==> src/rtl/cpu_types_pkg.sv <==
// rtl/cpu_types_pkg.sv - shared CPU types: data word, RAM handshake state, arbiter FSM state
package cpu_types_pkg;

  typedef logic [31:0] word_t;

  // RAM handshake reported by the memory model / controller
  typedef enum logic [1:0] {
    FREE   = 2'd0,
    BUSY   = 2'd1,
    ACCESS = 2'd2,
    ERROR  = 2'd3
  } ramstate_t;

  // Memory arbiter ownership state
  typedef enum logic [1:0] {
    IDLE = 2'd0,
    IGNT = 2'd1,
    DGNT = 2'd2
  } arb_state_t;

endpackage

==> src/rtl/mem_arbiter.sv <==
// rtl/mem_arbiter.sv - instruction/data arbiter for the single-ported main RAM
//
// Purpose: grants the RAM to either the fetch stream (i*) or the data stream
// (d*) for one full access at a time. Data wins by default. Build option
// MEM_ARB_FAIR_EN adds a 4-bit starvation counter so that after STARVE_MAX
// consecutive data completions with fetch waiting, fetch wins the next
// arbitration.
//
// Ports:
//   CLK, nRST                 clock, synchronous active-low reset
//   iREN, iaddr -> iwait, iload          instruction read request / response
//   dREN, dWEN, daddr, dstore -> dwait, dload   data request / response
//   ramREN, ramWEN, ramaddr, ramstore    RAM request strobes and operands
//   ramload, ramstate                    RAM read data and handshake state
module mem_arbiter
  import cpu_types_pkg::*;
#(
  parameter int STARVE_MAX = 4
) (
  input  logic      CLK,
  input  logic      nRST,
  input  logic      iREN,
  input  word_t     iaddr,
  output logic      iwait,
  output word_t     iload,
  input  logic      dREN,
  input  logic      dWEN,
  input  word_t     daddr,
  input  word_t     dstore,
  output logic      dwait,
  output word_t     dload,
  output logic      ramREN,
  output logic      ramWEN,
  output word_t     ramaddr,
  output word_t     ramstore,
  input  word_t     ramload,
  input  ramstate_t ramstate
);

  if (STARVE_MAX < 1 || STARVE_MAX > 15) begin : g_bad_starve_max
    $error("mem_arbiter: STARVE_MAX must be in 1..15");
  end

  arb_state_t state_q, state_d;
  logic       dreq;
  logic       pick_fetch;
  logic       d_done;

  assign dreq = dREN | dWEN;

`ifdef MEM_ARB_FAIR_EN
  logic [3:0] starve_q, starve_d;

  // Fetch wins when idle-side data is absent, or when it has been starved long enough
  assign pick_fetch = iREN & (~dreq | (starve_q == 4'(STARVE_MAX)));

  always_comb begin
    starve_d = starve_q;
    if (!iREN) begin
      starve_d = '0;
    end else if (state_q == IDLE && state_d == IGNT) begin
      starve_d = '0;
    end else if (d_done && starve_q != 4'hF) begin
      starve_d = starve_q + 4'd1;
    end
  end
`else
  assign pick_fetch = iREN & ~dreq;
`endif

  always_comb begin
    state_d  = state_q;
    d_done   = 1'b0;
    // A pending request always sees wait high unless its access completes now
    iwait    = iREN;
    dwait    = dreq;
    iload    = '0;
    dload    = '0;
    ramREN   = 1'b0;
    ramWEN   = 1'b0;
    ramaddr  = '0;
    ramstore = '0;

    unique case (state_q)
      IDLE: begin
        if (pick_fetch)  state_d = IGNT;
        else if (dreq)   state_d = DGNT;
      end

      IGNT: begin
        if (!iREN) begin
          // Fetch withdrawn (flush): strobes drop now, nothing returned
          state_d = IDLE;
        end else begin
          ramREN  = 1'b1;
          ramaddr = iaddr;
          if (ramstate == ACCESS) begin
            iwait   = 1'b0;
            iload   = ramload;
            state_d = IDLE;
          end
        end
      end

      DGNT: begin
        if (!dreq) begin
          state_d = IDLE;
        end else begin
          ramREN   = dREN;
          ramWEN   = dWEN;
          ramaddr  = daddr;
          ramstore = dstore;
          // FREE/BUSY/ERROR all hold the grant; ERROR is simply retried
          if (ramstate == ACCESS) begin
            dwait   = 1'b0;
            dload   = dREN ? ramload : '0;
            d_done  = 1'b1;
            state_d = IDLE;
          end
        end
      end

      default: state_d = IDLE;
    endcase
  end

  always_ff @(posedge CLK) begin
    if (!nRST) begin
      state_q <= IDLE;
`ifdef MEM_ARB_FAIR_EN
      starve_q <= '0;
`endif
    end else begin
      state_q <= state_d;
`ifdef MEM_ARB_FAIR_EN
      starve_q <= starve_d;
`endif
    end
  end

endmodule

==> config.mk <==
export PLATFORM = ihp-sg13g2
export DESIGN_NAME = mem_arbiter
export DESIGN_NICKNAME = d
export VERILOG_FILES = /design/src/rtl/cpu_types_pkg.sv /design/src/rtl/mem_arbiter.sv
export SDC_FILE = /design/constraint.sdc
export NUM_CORES = 1
export LEC_CHECK = 0
export BUFFER_PORTS_ARGS = -buffer_cell sg13g2_buf_1
export CORE_MARGIN = 20
export CORE_UTILIZATION = 27
export DETAILED_ROUTE_END_ITERATION = 8
export PLACE_DENSITY = 0.8
export SLEW_MARGIN = 0
export SYNTH_ARGS = -nofsm -noshare
export SYNTH_HDL_FRONTEND = slang
export SYNTH_SLANG_ARGS = --single-unit
==> constraint.sdc <==
create_clock -name CLK -period 0.8 [get_ports CLK]
set_input_delay 0.08 -clock CLK [delete_from_list [all_inputs] [get_ports CLK]]
set_output_delay 0.08 -clock CLK [all_outputs]
set_load 0.005 [all_outputs]
# == Yosys cells after proc, flatten, opt, wreduce, memory -nomap -nowiden ==
# Index checks and enable logic that the tools add are counted.
# classes
n_mux,28
n_bitwise,3
eq_ne,4
n_reduce_logical,1
# ops
op,count
32-bit 2-to-1 mux,11
32-bit case mux with 2 select lines,1
2-bit 2-to-1 mux,5
1-bit 2-to-1 mux,9
2-bit case mux with 3 select lines,1
"2-bit equality test, second input constant",2
"3-bit != test, second input constant",1
"2-bit by 1-bit equality test with 1-bit output, second input constant",1
2-bit logical NOT,1
1-bit case mux with 2 select lines,1
1-bit AND,1
1-bit NOT,1
1-bit OR,1
# word_totals
wordCells,37
reg_bits,2
input_bits,135

# == Longest topological paths before layout ==
# Gate-level depths: netlist of the first run.
# logic_depth
depth_word,5
ltp_mapped,5
mapped_depth_nobuf,3

# == Worst setup path after synthesis of the first run ==
# No wires, ideal clock.
# synth_timing
path_kind,register to output
startpoint,register state_q[1]
endpoint,output port ramaddr[10]
setup_slack_ps,-1
path_stages_with_launch,6
arrival_ps,721
t_required_ps,720
path_cell_list,dfrbpq_1 nor2b_2 nor2b_2 buf_8 buf_8 a21o_1
# synth_via
elab_chain_cells,2
elab_cells_between_ends,3
# synth_rtl
element,line_no,text
start: declaration,mem_arbiter.sv:44,"arb_state_t state_q, state_d;"
start signal: assignment,mem_arbiter.sv:134,state_q <= state_d;
2-bit equality test / 2-bit by 1-bit equality test with 1-bit output (equally long branches),mem_arbiter.sv:84,unique case (state_q)
32-bit case mux with 2 select lines (*),mem_arbiter.sv:84,
end: declaration,mem_arbiter.sv:34,"output word_t ramaddr,"
# Mark *: on every way between the ends. The rest lies on a longest branch, timed or not.

# == Worst setup path in the final report of the first run ==
# layout_timing
startpoint,register state_q[1]
endpoint,output port ramaddr[23]
# Same word-level chain as after synthesis.

==> results of run 1 <==
## power breakdown
part | switching [mW] | internal, mW
registers | 0.00189 | 0.142
clock network | 0.0448 | 0.150
logic | 0.378 | 0.552
total | 0.425 | 0.844
## cells by family after synthesis
logic type      Yosys count  share of synthesized area [%]
compound gates           33                           17.6
buf+inv                  54                           19.7
flops                     2                           4.15
other cells               1                          0.308
simple gates            176                           58.2
## metrics by stage
step                      instances  setup slack (ps)  setup TNS, ps
after floorplan                 267              13.4              0
after global placement          556              -102          -5560
after detailed placement        558              -288         -12070
after CTS                       566              -295         -31830
after global routing            569              -437         -42200
final                           569              -397         -36590
## cells in the mapped netlist (all sizes together)
cell type / instances / share of area, %
nor2: 98 / 30
nand2: 35 / 11
nor2b: 3 / 1.5
nand3b: 2 / 1.1
nor4: 2 / 0.92
and2: 36 / 14
a21oi: 1 / 0.38
a21o: 32 / 17
inv: 33 / 7.6
buf: 21 / 12
tiehi: 1 / 0.31
dfrbpq: 2 / 4.2
## worst max-delay path: cells and delay by family (launching register included)
family | cells | cell delay (ps)
buffers and inverters | 4 | 420
and+or+nand+nor | 2 | 250
DFF | 1 | 180
AOI/OAI and AO/OA | 1 | 120
## metal layers
| layer | vias up | wire [um] | GRT usage, % |
|---|---|---|---|
| Metal5 | - | 0 | 0 |
| Metal2 | 1350 | 9250 | 29.3 |
| Metal1 | 1390 | - | - |
| Metal3 | 132 | 6260 | 14.5 |
| Metal4 | 0 | 775 | 0 |
## worst min-delay path by stage
stage,start,end,slack (ps)
2_1_floorplan,iREN,state_q[0],170
3_3_place_gp,nRST,state_q[1],240
3_5_place_dp,nRST,state_q[1],250
4_1_cts,nRST,state_q[1],90
5_1_grt,nRST,state_q[0],100
6_report,nRST,state_q[0],90
## what timing repair did
| item | in CTS | in global routing |
|---|---|---|
| pin swaps | 24 | 40 |
| setup buffers | 5 | 4 |
| gates resized for setup | 99 | 170 |
| setup endpoints to repair | 131 | 132 |
## layout make-up
class / count / area [um2] / share of cell area (%)
repair buffers: 319 / 3570 / 59.5
inverters: 33 / 180 / 2.99
clock buffers: 4 / 50.8 / 0.846
flip-flops and latches: 2 / 99.8 / 1.66
tie cells: 2 / 14.5 / 0.242
multi-input cells: 209 / 2080 / 34.7
==> results.yml, run 1 <==
global_route:
  grt_overflow: 0
  track_usage_pct: 10.5
  antenna_found_initial: 0
  grt_max_degree: 9
  grt_pass1_vias: 2403
  grt_pass1_wl_um: 20200
final_layout:
  largest_register: "state_q"
  drive_above_1_share_pct: 44.6
  postLayoutCellArea_mm2: 0.00600
  fin_util_pct: 71.1
  syn_to_final_growth_pct: 155
  antenna_cells: 0
  layout_commonest_cell: "buf_1"
  largest_reg_flops: 2
  reg.largest.list: "state_q x2"
  final_cell_mix: "buf_1 (153), buf_2 (132), nor2_2 (77), and2_1 (36)"
  fillers: 421
  layout.nets: 705
drt:
  wl_um: 16300
  wl_per_cell_um: 28.6
  viasPerCell: 5.05
  via_count: 2872
  drc_errors: 0
  ant_nets: 0
  dr.pass1.iters: 4
  drt_iter0_drc: 199
sta:
  drv_fanout: 0
  setup_violations: 132
  relSlewSlack_pct: 94.4
  layout_setup_ws_ps: -397
  fin_crit_sh_pct: 150
  worst_pin_slew_ps: 139
  hold_viol_final: 0
  slew_violations: 0
  hold-worst-slack_ps: 93.9
  clock_skew_ps: 1.64
  fin_crit_ps: 1200
  rsz0062_at_grt: "true"
  fmax_mhz: 835
setup_path:
  path_common_cell: "buf_2"
  reg2reg_slack_ps: 130
  slowest_delay_ps: 180
  cp.arrival_ps: 1120
  r2r_end: "state_q[0]"
  cp.required_ps: 720
  r2r_start: "state_q[1]"
  reg2reg_depth: 4
  path_max_fanout: 8
  crit_path_end_kind: "output port"
  start_kind: "register"
  startpoint: "state_q[1]"
  path_cells: "buf_2 > nand3b_1 > buf_8 > buf_2 > nor2_2 > a21o_1 > buf_2"
  endpoint: "ramaddr[23]"
  crit_type: "reg2out"
  cp_slowest_cell: "dfrbpq_2"
die:
  dieWidth_um: 133
  die_h_um: 133
  taps: 0
  core-area_mm2: 0.00845
  initial_utilization_pct: 27.9
  rows: 24
  io_pins: 267
  dieArea_mm2: 0.0178
yosys:
  yosys_warnings: 1
  synth.distinct_cells: 15
  syn_area_per_cell_um2: 8.87
  yosys_register_bits: 2
  syn_area_mm2: 0.00236
  syn_inst: 266
  yosysSeqAreaShare_pct: 4.15
clock_tree:
  cts_hold_buf: 0
  clockBufferDepth: 2
  cts_sinks: 2
  cts_tree: "built"
  cts-root-buf: "buf_4"
  cts.clk_slew.worst_paths_ps: 30
  cts_buffers: 3
  worstSkewPairLatency_ps: 150
  htree_levels: 1
power_and_ir_drop:
  powerDensity_mw_per_mm2: 211
  leakage_nw: 218
  total_power_mw: 1.27
  ir_drop_mv: 6.00
flow_run:
  maxCapViolations: 0
min_path:
  hold_path_depth: 3
  hold_class: "in2reg"
status:
  violations: "negative setup slack"
  outcome: "finished with violations"
place:
  dpl_cell_area_mm2: 0.00459
  port-buffer-count: 266
  gp_congestion: 0.652
  place_hpwl_um: 12600
(Power assumes the default switching activity.)
==> run 2: changes to the inputs <==
clock period = 1.02 ns   (was 0.8 ns; I/O delays follow)
==> results.yml, run 2 (synthesis gave the netlist of run 1 again) <==
die:
  io_pins: 267
  taps: 0
  dieWidth_um: 133
  initial_utilization_pct: 27.9
  die_h_um: 133
  core-area_mm2: 0.00845
  dieArea_mm2: 0.0178
  rows: 24
final_layout:
  largest_register: "state_q"
  syn_to_final_growth_pct: 149
  finalNonFillerCells: 567
  largest_reg_flops: 2
  drive_above_1_share_pct: 45.3
  layout.nets: 704
  reg.largest.list: "state_q x2"
  layout_commonest_cell: "buf_1"
  fin_util_pct: 69.6
  antenna_cells: 0
  final_cell_mix: "buf_1 (153), buf_2 (133), nor2_2 (85), and2_1 (36), nand2_1 (34)"
  postLayoutCellArea_mm2: 0.00588
status:
  violations: "negative setup slack"
  outcome: "finished with violations"
global_route:
  grt_use_metal4_pct: 0.324
  grt_pass1_vias: 2513
  metal2_usage_pct: 30.0
  track_usage_pct: 10.8
  grt_pass1_wl_um: 20700
  grt_overflow: 0
  top_usage_layer: "Metal2"
  grt_max_degree: 9
  antenna_found_initial: 0
  grt.metal3_usage_pct: 14.8
clock_tree:
  worstSkewPairLatency_ps: 150
  cts-root-buf: "buf_4"
  cts.clk_slew.worst_paths_ps: 20
  cts_sinks: 2
  htree_levels: 1
  cts_buffers: 3
  clockBufferDepth: 2
  cts_tree: "built"
sta:
  setup_violations: 98
  relSlewSlack_pct: 94.2
  hold-worst-slack_ps: 127
  layout_setup_ws_ps: -109
  hold_viol_final: 0
  fmax_mhz: 886
  clock_skew_ps: 0.0193
  drv_fanout: 0
  fin_crit_ps: 1130
  worst_pin_slew_ps: 145
  fin_crit_sh_pct: 111
  rsz0062_at_grt: "true"
  slew_violations: 0
drt:
  wl_um: 16500
  via_count: 2852
  drt_iter0_drc: 240
  wl_per_cell_um: 29.0
  drc_errors: 0
  ant_nets: 0
  viasPerCell: 5.03
  dr.pass1.iters: 4
power_and_ir_drop:
  leakage_nw: 220
  ir_drop_mv: 6.76
  powerDensity_mw_per_mm2: 163
  total_power_mw: 0.961
place:
  place_hpwl_um: 12500
  gp_congestion: 0.626
  port-buffer-count: 266
  dp.cells: 554
  dpl_cell_area_mm2: 0.00439
setup_path:
  start_kind: "register"
  path_max_fanout: 5
  crit_type: "reg2out"
  cp.required_ps: 920
  crit_path_end_kind: "output port"
  cp.arrival_ps: 1030
min_path:
  hold_class: "in2reg"
flow_run:
  maxCapViolations: 0
-- run 2: worst max-delay path: stages (launching register included) --
cell      delay (ps)
dfrbpq_1         170
nor2b_2          110
nor2b_2          120
buf_8            100
buf_16            80
buf_1             80
a21o_1           120
buf_2             80
-- run 2: worst paths after layout --
check,end,slack (ps),cells past startpoint,from
worst max register to register,state_q[0],340,3,state_q[0]
worst min-delay path,state_q[1],130,3,nRST
worst max-delay path,ramaddr[20],-110,7,state_q[1]
worst min register to register,state_q[1],420,2,state_q[0]
-- run 2: area by class of cell --
type	instances	area (um2)
Inverter	33	180
Sequential cell	2	98.0
Tie cell	2	14.5
Clock buffer	3	43.5
Timing Repair Buffer	318	3440
Fill cell	439	2570
Multi-Input combinational cell	209	2100
-- run 2: through the flow --
stage | TNS, ps | setup WS [ps]
detailed placement | 0 | 13.1
finish | -6160 | -109
global route | -13380 | -160
global placement | 0 | 36.6
CTS | -5190 | -60.8
floorplan | 0 | 197
-- run 2: per-layer routing --
metal	wire, um	vias to the layer above
Metal3	6330	132
Metal2	9200	1326
Metal1	-	1394
Metal4	941	0
Metal5	0	-
-- run 2: power by group --
group          switching [mW]  internal, mW
Combinational           0.300         0.417
Clock                  0.0262         0.106
Sequential            0.00138         0.111
Total                   0.327         0.634
-- run 2: repair_timing --
action / CTS / global route
hold buffers: 0 / 0
gates resized for setup: 175 / 114
setup endpoints to repair: 125 / 130
setup buffers: 8 / 2
pin swaps: 39 / 58
==> run 3: changes to the inputs <==
CELL_PAD_IN_SITES_DETAIL_PLACEMENT = 2   (was unset)
CELL_PAD_IN_SITES_GLOBAL_PLACEMENT = 2   (was unset)
CORE_UTILIZATION = 10   (was 27)
PLACE_DENSITY = 0.78   (was 0.8)
==> results.yml, run 3 (synthesis gave the netlist of run 1 again) <==
final_layout:
  largest_register: "state_q"
  largest_reg_flops: 2
  drive_above_1_share_pct: 40.4
  finalNonFillerCells: 565
  layout.nets: 702
  postLayoutCellArea_mm2: 0.00577
  antenna_cells: 0
  syn_to_final_growth_pct: 144
  layout_commonest_cell: "buf_1"
  reg.largest.list: "state_q x2"
  final_cell_mix: "buf_1 (166), buf_2 (120), nor2_2 (69), and2_1 (36)"
drt:
  drc_errors: 0
  metal3WireLength_um: 6840
  wl_um: 18000
  wl_metal2_um: 11100
  viasPerCell: 4.63
  drt_iter0_drc: 110
  dr.pass1.iters: 4
  ant_nets: 0
  via_count: 2614
  wl_per_cell_um: 31.9
  wl_metal4_um: 115
status:
  outcome: "finished with violations"
  violations: "negative setup slack"
sta:
  rsz0062_at_grt: "true"
  worst_pin_slew_ps: 137
  fin_crit_ps: 1090
  setup_violations: 122
  drv_fanout: 0
  slew_violations: 0
  clock_skew_ps: 0.437
  layout_setup_ws_ps: -73.1
  final.setup.tns_ps: -4260
  hold_viol_final: 0
  hold-worst-slack_ps: 151
  fmax_mhz: 915
  fin_crit_sh_pct: 107
  relSlewSlack_pct: 94.5
power_and_ir_drop:
  total_power_mw: 1.04
  leakage_nw: 1080
  powerDensity_mw_per_mm2: 181
  ir_drop_mv: 4.29
setup_path:
  path_common_cell: "buf_1"
  cp_slowest_cell: "dfrbpq_2"
  path_max_fanout: 8
  reg2reg_slack_ps: 410
  path_cells: "nor2b_2 > buf_1 > buf_2 > nand2_2 > buf_8 > buf_16 > nor2_1 > buf_1"
  r2r_start: "state_q[0]"
  r2r_end: "state_q[0]"
  slowest_delay_ps: 180
  reg2reg_depth: 3
  start_kind: "register"
  cp.required_ps: 920
  crit_type: "reg2out"
  cp.arrival_ps: 990
  crit_path_end_kind: "output port"
global_route:
  track_usage_pct: 5.80
  grt_pass1_vias: 2711
  grt_pass1_wl_um: 23500
  grt_overflow: 0
  grt_max_degree: 9
  antenna_found_initial: 0
min_path:
  min_from: "nRST"
  hold_path_depth: 3
  holdPathEnd: "state_q[1]"
  hold_class: "in2reg"
die:
  core-area_mm2: 0.0226
  rows: 39
  die_h_um: 194
  dieArea_mm2: 0.0375
  io_pins: 267
  taps: 0
  dieWidth_um: 194
  initial_utilization_pct: 10.4
place:
  dpl_cell_area_mm2: 0.00442
  gp_congestion: 0.590
  port-buffer-count: 266
  dp.cells: 551
  place_hpwl_um: 15500
clock_tree:
  cts.clk_slew.worst_paths_ps: 20
  cts-root-buf: "buf_8"
  htree_levels: 1
  cts_tree: "built"
  cts_buffers: 3
  cts_hold_buf: 0
  clockBufferDepth: 2
  cts_sinks: 2
  worstSkewPairLatency_ps: 120
flow_run:
  maxCapViolations: 0
-- run 3: cell count changes in the layout (fill, tap and decap cells not counted), moves of 2 or more --
cell,before,now
nor2_2,85,69
buf_2,133,120
buf_1,153,166
dfrbpq_1,2,0
nor2_1,13,29
dfrbpq_2,0,2
-- run 3: power by group --
| part | switching, mW | internal [mW] |
|---|---|---|
| clock | 0.0439 | 0.215 |
| combinational | 0.280 | 0.389 |
| sequential | 0.00161 | 0.112 |
| total | 0.326 | 0.716 |
-- run 3: worst max-delay path by stage --
| stage | cells past startpoint | to | slack, ps | from |
|---|---|---|---|---|
| 3_5_place_dp | 6 | ramaddr[24] | 5 | state_q[1] |
| 6_report | 8 | dload[0] | -70 | state_q[1] |
| 2_1_floorplan | 5 | ramaddr[10] | 200 | state_q[1] |
| 5_1_grt | 8 | dload[29] | -140 | state_q[1] |
| 3_3_place_gp | 6 | ramaddr[27] | 30 | state_q[1] |
| 4_1_cts | 6 | ramaddr[23] | -80 | state_q[1] |
-- run 3: critical path, delay by kind of cell, from the launching register on --
kind	cells	cell delay (ps)
AND/OR/NAND/NOR	3	240
flip-flops	1	180
buffers and inverters	5	460
-- run 3: cell type report --
| cell class | count | area, um2 |
|---|---|---|
| repair buffers | 316 | 3350 |
| tie cells | 2 | 14.5 |
| fillers | 1744 | 16800 |
| inverters | 33 | 180 |
| multi-input cells | 209 | 2050 |
| flip-flops and latches | 2 | 102 |
| clock buffers | 3 | 70.8 |
-- run 3: routing by layer --
| layer | global-route usage (%) | part of all wire, % |
|---|---|---|
| Metal5 | 0 | 0 |
| Metal2 | 16.0 | 61 |
| Metal4 | 0 | 0.64 |
| Metal3 | 8.10 | 38 |
-- run 3: timing repair --
item / in CTS / in global routing
setup endpoints to repair: 120 / 129
resized for setup: 146 / 110
setup buffers: 8 / 4
pin swaps: 54 / 23
endpoints found under the hold margin: 0 / 0
-- run 3: stage by stage --
| stage | utilization (%) | setup slack, ps |
|---|---|---|
| final | 25.5 | -73.1 |
| after global routing | 25.5 | -142 |
| after CTS | 23.1 | -81.2 |
| after detailed placement | 19.6 | 4.82 |
| after global placement | 19.6 | 33.8 |
| after floorplan | - | 197 |
